===== src/rtl/prog_loader.sv =====
// Program loader: receives a length/payload/checksum byte stream, writes the payload
// into cpu RAM while holding the cpu halted, then releases it with a run pulse.
//
// state | meaning
// IDLE  | waiting for start
// HALT  | one cycle, halt pulse to cpu, RAM bus taken
// LEN   | waiting for length byte
// DATA  | receiving payload, one RAM write per accepted byte
// CSUM  | waiting for checksum byte
// RUN   | one cycle, run pulse to cpu
// DONE  | load finished, idle-equivalent
// ERR   | load aborted, err/err_code held
module prog_loader #(
    parameter logic [7:0] BASE_ADDR = 8'h00,
    parameter int         TIMEOUT   = 1000
) (
    input  logic       clk,
    input  logic       rst,
    input  logic       start,
    input  logic       in_valid,
    input  logic [7:0] in_data,
    output logic       in_ready,
    output logic       ld_active,
    output logic [7:0] ld_addr,
    output logic [7:0] ld_data,
    output logic       ld_wren,
    output logic       cpu_halt,
    output logic       cpu_run,
    output logic       busy,
    output logic       err,
    output logic [1:0] err_code
);

    localparam int TW = $clog2(TIMEOUT + 1);
    // Down-counter reloaded on every accept; expiring at zero gives exactly TIMEOUT idle cycles.
    localparam logic [TW-1:0] TMR_LOAD = TW'(TIMEOUT - 1);

    typedef enum logic [2:0] {
        IDLE, HALT, LEN, DATA, CSUM, RUN, DONE, ERR
    } state_t;

    state_t        state;
    logic [7:0]    cnt;
    logic [7:0]    idx;
    logic [7:0]    sum;
    logic [TW-1:0] tmr;
    logic          acc;
    logic          fail;
    logic [1:0]    fail_code;

    assign acc = in_valid & in_ready;

    always_comb begin
        fail      = 1'b0;
        fail_code = 2'b00;
        if (state == LEN || state == DATA || state == CSUM) begin
            if (!acc) begin
                if (tmr == '0) begin
                    fail      = 1'b1;
                    fail_code = 2'b11;
                end
            end else if (state == LEN && in_data == 8'h00) begin
                fail      = 1'b1;
                fail_code = 2'b01;
            end else if (state == CSUM && in_data != sum) begin
                fail      = 1'b1;
                fail_code = 2'b10;
            end
        end
    end

    always_ff @(posedge clk or negedge rst) begin
        if (!rst) begin
            state     <= IDLE;
            cnt       <= '0;
            idx       <= '0;
            sum       <= '0;
            tmr       <= '0;
            in_ready  <= 1'b0;
            ld_active <= 1'b0;
            ld_addr   <= '0;
            ld_data   <= '0;
            ld_wren   <= 1'b0;
            cpu_halt  <= 1'b0;
            cpu_run   <= 1'b0;
            busy      <= 1'b0;
            err       <= 1'b0;
            err_code  <= '0;
        end else begin
            ld_wren  <= 1'b0;
            cpu_halt <= 1'b0;
            cpu_run  <= 1'b0;
            if (fail) begin
                state     <= ERR;
                err       <= 1'b1;
                err_code  <= fail_code;
                in_ready  <= 1'b0;
                ld_active <= 1'b0;
                busy      <= 1'b0;
            end else begin
                case (state)
                    IDLE, DONE, ERR: begin
                        if (start) begin
                            state     <= HALT;
                            cpu_halt  <= 1'b1;
                            ld_active <= 1'b1;
                            busy      <= 1'b1;
                            err       <= 1'b0;
                            err_code  <= '0;
                        end
                    end
                    HALT: begin
                        state    <= LEN;
                        in_ready <= 1'b1;
                        tmr      <= TMR_LOAD;
                    end
                    LEN: begin
                        if (acc) begin
                            cnt   <= in_data;
                            idx   <= '0;
                            sum   <= '0;
                            tmr   <= TMR_LOAD;
                            state <= DATA;
                        end else begin
                            tmr <= tmr - TW'(1);
                        end
                    end
                    DATA: begin
                        if (acc) begin
                            ld_wren <= 1'b1;
                            ld_addr <= BASE_ADDR + idx;
                            ld_data <= in_data;
                            idx     <= idx + 8'd1;
                            sum     <= sum + in_data;
                            cnt     <= cnt - 8'd1;
                            tmr     <= TMR_LOAD;
                            if (cnt == 8'd1) begin
                                state <= CSUM;
                            end
                        end else begin
                            tmr <= tmr - TW'(1);
                        end
                    end
                    CSUM: begin
                        if (acc) begin
                            state    <= RUN;
                            in_ready <= 1'b0;
                            cpu_run  <= 1'b1;
                        end else begin
                            tmr <= tmr - TW'(1);
                        end
                    end
                    RUN: begin
                        state     <= DONE;
                        ld_active <= 1'b0;
                        busy      <= 1'b0;
                    end
                    default: state <= IDLE;
                endcase
            end
        end
    end

endmodule

===== config.mk =====
export PLATFORM = asap7
export DESIGN_NAME = prog_loader
export DESIGN_NICKNAME = d
export VERILOG_FILES = /design/src/rtl/prog_loader.sv
export SDC_FILE = /design/constraint.sdc
export NUM_CORES = 1
export LEC_CHECK = 0
export ABC_CLOCK_PERIOD_IN_PS = 440
export CAP_MARGIN = 20
export CORE_ASPECT_RATIO = 2
export CORE_UTILIZATION = 62
export CORNER = TC
export DETAILED_ROUTE_END_ITERATION = 7
export DONT_BUFFER_PORTS = 1
export GPL_TIMING_DRIVEN = 0
export PLACE_DENSITY_LB_ADDON = 0.2
export SLEW_MARGIN = 20
export SYNTH_ARGS = -nofsm -noshare
export SYNTH_HDL_FRONTEND = slang
export SYNTH_SLANG_ARGS = --single-unit

===== constraint.sdc =====
# times in ps, capacitances in fF
create_clock -name clk -period 440 [get_ports clk]
set_input_delay 22 -clock clk [delete_from_list [all_inputs] [get_ports clk]]
set_output_delay 22 -clock clk [all_outputs]
set_load 0.5 [all_outputs]

# ---- Word level (Yosys, flattened, before mapping)
# Cells that the tools add are included.
dict set report totals {
  n_memories 0
  inputBits 12
  output_inout_bits 25
  latch_bits 0
  word_cells 107
  ramBits 0
  rom_bits 0
  reg_bits 61
}
dict set report op_classes {
  reduce_logical 22
  n_lt_le_gt_ge 0
  bitwise 2
  addsub 4
  muxes 48
  n_eq_ne 17
  shifts 0
  div_mod_pow 0
  mul 0
}
# op count
set op_table {}
lappend op_table {{8-bit one-hot mux with 2 select lines} 3}
lappend op_table {{8-bit 2-to-1 mux} 5}
lappend op_table {{10-bit one-hot mux with 3 select lines} 1}
lappend op_table {{1-bit 2-to-1 mux} 20}
lappend op_table {{10-bit 2-to-1 mux} 2}
lappend op_table {{3-bit 2-to-1 mux} 6}
lappend op_table {{3-bit one-hot mux with 6 select lines} 1}
lappend op_table {{2-bit 2-to-1 mux} 8}
lappend op_table {{3-bit equality test (second input constant)} 4}
lappend op_table {{3-bit inequality test (second input constant)} 4}
lappend op_table {{10-bit logical NOT} 1}
lappend op_table {{10-bit by 1-bit subtractor with 10-bit output (second input constant)} 1}
lappend op_table {{3-bit nonzero test} 3}
lappend op_table {{8-bit by 1-bit adder with 8-bit output (second input constant)} 1}
lappend op_table {{8-bit adder} 1}
lappend op_table {{8-bit by 1-bit equality test with 1-bit output (second input constant)} 1}
lappend op_table {{8-bit logical NOT} 1}
lappend op_table {{8-bit inequality test} 1}
lappend op_table {{8-bit by 1-bit subtractor with 8-bit output (second input constant)} 1}
lappend op_table {{3-bit by 2-bit equality test with 1-bit output (second input constant)} 2}
lappend op_table {{2-bit inequality test (second input constant)} 3}
lappend op_table {{2-bit AND reduction} 3}
lappend op_table {{3-bit AND reduction} 2}
lappend op_table {{2-bit nonzero test} 3}
lappend op_table {{other kinds (12)} 15}

# ---- Logic depth before layout (Yosys ltp)
dict set report logic_depth {
  ltp_word 8
  ltp_mapped 10
  depth_no_buf 8
}

# ---- Worst setup path before layout
# Ideal clock, no wire load.
dict set report synth_timing {
  path_kind {reg2reg}
  start {register sum[1]}
  end {register sum[6]}
  path_buffers 0
  period_less_slack_ps 309.5
  path_slack_ps 130.5
  arrival_time_ps 290.5
  setup_time_ps 19.0
  t_required_ps 421.0
  path_stages_with_launch 9
  cell_sequence {DFFASRHQNx1 INVx2 AO22x1 AOI21x1 OR5x1 FAx1 XOR2x2 AND3x1 AO21x1}
}
dict set report synth_between {
  elab_chain_len 8
  word_cells_on_any_way 11
  cone_classes {add/sub (1); eq/ne (1); mux (6); bitwise (1); reduce/logical (2)}
}
# element line
set synth_rtl {}
lappend synth_rtl {{start: declaration} 45} ;# logic [7:0] sum;
lappend synth_rtl {{start signal: assignment} 134} ;# sum <= sum + in_data;
lappend synth_rtl {{8-bit inequality test} 65} ;# end else if (state == CSUM && in_data != sum) begin
lappend synth_rtl {{1-bit logical AND} 65}
lappend synth_rtl {{1-bit 2-to-1 mux} 65}
lappend synth_rtl {{1-bit 2-to-1 mux} 62} ;# end else if (state == LEN && in_data == 8'h00) begin
lappend synth_rtl {{1-bit 2-to-1 mux} 57} ;# if (!acc) begin
lappend synth_rtl {{1-bit 2-to-1 mux} 56} ;# if (state == LEN || state == DATA || state == CSUM) begin
lappend synth_rtl {{1-bit NOT (no line)} -}
lappend synth_rtl {{4-bit AND reduction (no line)} -}
# Parallel ways exist; a longest one is shown, timed or not. The select of a mux whose other input is x is not followed.
# A chain may end at the register's enable or synchronous reset.

# ---- Worst setup path after layout
dict set report layout_timing {
  start {register sum[4]}
  end {register sum[6]}
}
# Same word-level chain as after synthesis.

==> impl_metrics.py <==
metrics = {
    "floorplanning": {
        "dieWidth_um": 8.69,
        "ios": 37,
        "fp.dieArea_um2": 134,
        "placement_rows": 49,
        "fp.dieH_um": 15.4,
        "placeableCoreArea_um2": 87.9,
        "initial_core_utilization_pct": 63.2,
    },
    "logic_synthesis": {
        "synth_top_flop_cell": "DFFASRHQNx1_ASAP7_75t_R",
        "netlist_top_cells_area": "DFFASRHQNx1_ASAP7_75t_R 42%, OA21x2_ASAP7_75t_R 6.4%, AO21x1_ASAP7_75t_R 6.0%",
        "synthMostInstantiatedCell": "INVx1_ASAP7_75t_R",
        "synthesis.instances": 410,
        "ys_async_sr_fraction_pct": 100,
        "average_size_of_a_mapped_cell_um2": 0.135,
        "portion_of_the_post_synthesis_area_used_by_sequential_elements_pct": 41.6,
        "netlist.area_leader.share_pct": 41.6,
        "yosysTopAreaCell": "DFFASRHQNx1_ASAP7_75t_R",
        "synthesis.yosys.warnings": 1,
        "top_cell_types_by_occurrence_after_synthesis": "63 x INVx1_ASAP7_75t_R, 61 x DFFASRHQNx1_ASAP7_75t_R, 38 x AO21x1_ASAP7_75t_R",
        "yosys.cell_types.count": 42,
        "synth.cell_area_um2": 55.6,
        "postSynthRegisterBits": 61,
    },
    "worst_hold_path": {
        "timing.hold.worst.class": "in -> async",
    },
    "placement": {
        "pre_cts_ws_ps": 108,
        "port_buffers": 0,
        "gp_congestion": 0.544,
        "place_hpwl_um": 878,
    },
    "sta": {
        "post-route-worst-setup-slack_ps": 98.4,
        "unrepaired_setup_endpoints_after_global_routing": "false",
        "slew_violations": 0,
        "tightest_slew_ps": 101,
        "final.setup.tns_ps": 0,
        "final_period_minus_worst_setup_slack_ps": 342,
        "final-setup-viol-count": 0,
        "skew_ps": 3.98,
        "hold_viol_final": 2,
        "hold_slack_ps": -1.67,
        "max_freq_ghz": 2.93,
        "timing.max_slew.rel_slack_pct": 68.5,
        "period_share_pct": 77.6,
    },
    "setup_path": {
        "minimum_setup_slack_among_reg_to_reg_paths_ps": 98,
        "critPathKind": "reg -> reg",
        "crit_buf_inv": 1,
        "crit_path_start_kind": "flip-flop",
        "path_cells": "INVx1, AO221x1, AOI21x1, OR5x1, FAx1, XOR2x2, AND3x1, AO21x1",
        "r2r-end": "sum[6]",
        "end_kind": "flip-flop",
        "cpPeakStageDelay_ps": 73,
        "crit_family": "simple AND/OR/NAND/NOR gates",
        "worstReg2RegStart": "sum[4]",
        "crit_arrival_ps": 384,
        "crit_slowest_cell": "DFFASRHQNx1_ASAP7_75t_R",
        "path_max_fanout": 6,
        "cp.required_ps": 483,
        "worst_r2r_path_depth": 8,
    },
    "clock_network": {
        "h_tree_depth": 3,
        "worstSkewPairLatency_ps": 61,
        "cts.sinks": 61,
        "clock_tree_from_tritoncts": "done",
        "cts.reportedPaths.clkPinSlew_ps": 21,
        "postCtsSetupRepairBufs": 0,
        "tritoncts.num_buffers": 9,
        "clockRootBuffer": "BUFx4_ASAP7_75t_R",
        "cts_buffer_depth": 2,
    },
    "global_routing": {
        "grt-ovfl-total": 0,
        "grt_pass1_wl_um": 1880,
        "groute.usage.overall_pct": 11.2,
        "grt_start_max_net_pins": 62,
        "first_global_vias": 3968,
    },
    "detailed_routing": {
        "route.final.wire_length_um": 1170,
        "drc": 0,
        "first_pass_iters": 4,
        "initialDrtViolationCount": 109,
        "vias_per_cell": 6.79,
        "num_vias": 4063,
        "route.antenna.remaining_nets": 0,
        "routedWlPerCell_um": 1.95,
    },
    "run_status": {
        "status": "finished with violations",
        "failed_checks": "hold timing",
    },
    "cells_and_area": {
        "fill_count": 471,
        "flow.area_growth_from_synthesis_pct": 15.5,
        "antenna-diode-count": 0,
        "fin_nets": 511,
        "drive_above_1_share_pct": 28.6,
    },
    "power_and_ir_drop": {
        "power.density_nw_per_um2": 14300,
        "vdd_drop_max_v": 0.00343,
        "p_leak_nw": 43.2,
    },
    "run": {
        "timing.max_cap.violations": 0,
    },
}
==> worst min-delay path, delay by kind of cell <==
family | cells | cell delay, ps
buffers and inverters | 3 | 72
==> where the power goes <==
part           internal, W  switching [W]  leakage, nW
combinational     0.000222       0.000258         30.4
clock            0.0000728      0.0000547         2.23
sequential        0.000253      0.0000551         10.5
==> area by class of cell <==
| class | instances | area (µm²) | share of cell area, % |
|---|---|---|---|
| Multi-Input combinational cell | 256 | 27.4 | 42.8 |
| Sequential cell | 61 | 23.1 | 36.0 |
| Inverter | 66 | 2.93 | 4.57 |
| Tap cell | 98 | 2.86 | 4.45 |
| Tie cell | 61 | 2.67 | 4.16 |
| Buffer | 26 | 2.03 | 3.16 |
| Clock buffer | 14 | 1.75 | 2.73 |
| Timing Repair Buffer | 16 | 1.37 | 2.14 |
==> worst max path at each step <==
| stage | start | to | slack (ps) | cells after the start |
|---|---|---|---|---|
| after floorplan | sum[1] | sum[6] | 131 | 8 |
| after global placement | sum[4] | sum[6] | 114 | 8 |
| after detailed placement | sum[4] | sum[6] | 108 | 8 |
| after CTS | sum[4] | sum[6] | 100 | 8 |
| after global routing | sum[4] | sum[6] | 91 | 8 |
| final | sum[4] | sum[6] | 98 | 8 |
==> repair_timing <==
action                     CTS  global route
setup endpoints to repair    0             0
hold endpoints to repair    78             1
hold buffers                15             1
==> kinds of logic after synthesis <==
| kind of cell | Yosys count | synth area share (%) |
|---|---|---|
| AOI/OAI and AO/OA | 129 | 25.2 |
| xor gates and xnor gates | 13 | 3.78 |
| adders and majority gates | 5 | 1.44 |
| buffers and inverters | 92 | 8.92 |
| DFF | 61 | 41.6 |
| other | 1 | 0.0787 |
| and+or+nand+nor | 109 | 19.0 |
==> flip-flops by register name, indices dropped and copies added, names as in the netlist, 2 cells and up <==
name	flops
sum	8
ld_addr	8
cnt	8
err_code	2
tmr	10
ld_data	8
state	3
idx	8
==> metrics by stage <==
stage,cell area (µm²),util (%),power (W),std cells
floorplan,58.2,-,0.000720,470
global placement,61.0,69.5,0.000768,568
detailed placement,61.0,69.5,0.000777,568
CTS,64.1,72.9,0.000913,597
global route,64.2,73.0,0.000946,598
finish,64.2,73.0,0.000915,598
==> cell usage in the layout (no fill, tap or decap), types with 5 or more instances in the layout <==
cell,netlist,final
AND2x2_ASAP7_75t_R,11,11
AND3x1_ASAP7_75t_R,21,21
AND4x1_ASAP7_75t_R,7,7
AND5x1_ASAP7_75t_R,5,5
AO21x1_ASAP7_75t_R,38,38
AO32x1_ASAP7_75t_R,7,7
AOI21x1_ASAP7_75t_R,9,9
BUFx2_ASAP7_75t_R,17,32
BUFx3_ASAP7_75t_R,9,9
BUFx4_ASAP7_75t_R,0,9
DFFASRHQNx1_ASAP7_75t_R,61,61
INVx1_ASAP7_75t_R,63,63
NAND2x1_ASAP7_75t_R,22,22
NOR2x1_ASAP7_75t_R,6,6
OA211x2_ASAP7_75t_R,8,8
OA21x2_ASAP7_75t_R,35,35
OAI21x1_ASAP7_75t_R,16,16
OR2x2_ASAP7_75t_R,7,7
OR3x1_ASAP7_75t_R,15,15
OR4x1_ASAP7_75t_R,5,5
TIEHIx1_ASAP7_75t_R,1,61
XOR2x2_ASAP7_75t_R,9,9
==> metal layers <==
| layer | global-route usage, % | vias to the layer above | wire, µm |
|---|---|---|---|
| M4 | 2.41 | 50 | 96 |
| M7 | 0 | - | 0 |
| M1 | - | 1512 | - |
| M2 | 19.2 | 2251 | 322 |
| M3 | 27.6 | 250 | 691 |
| M5 | 4.68 | 0 | 59 |
| M6 | 0 | 0 | 0 |
Power figures use the tool's default switching activity.
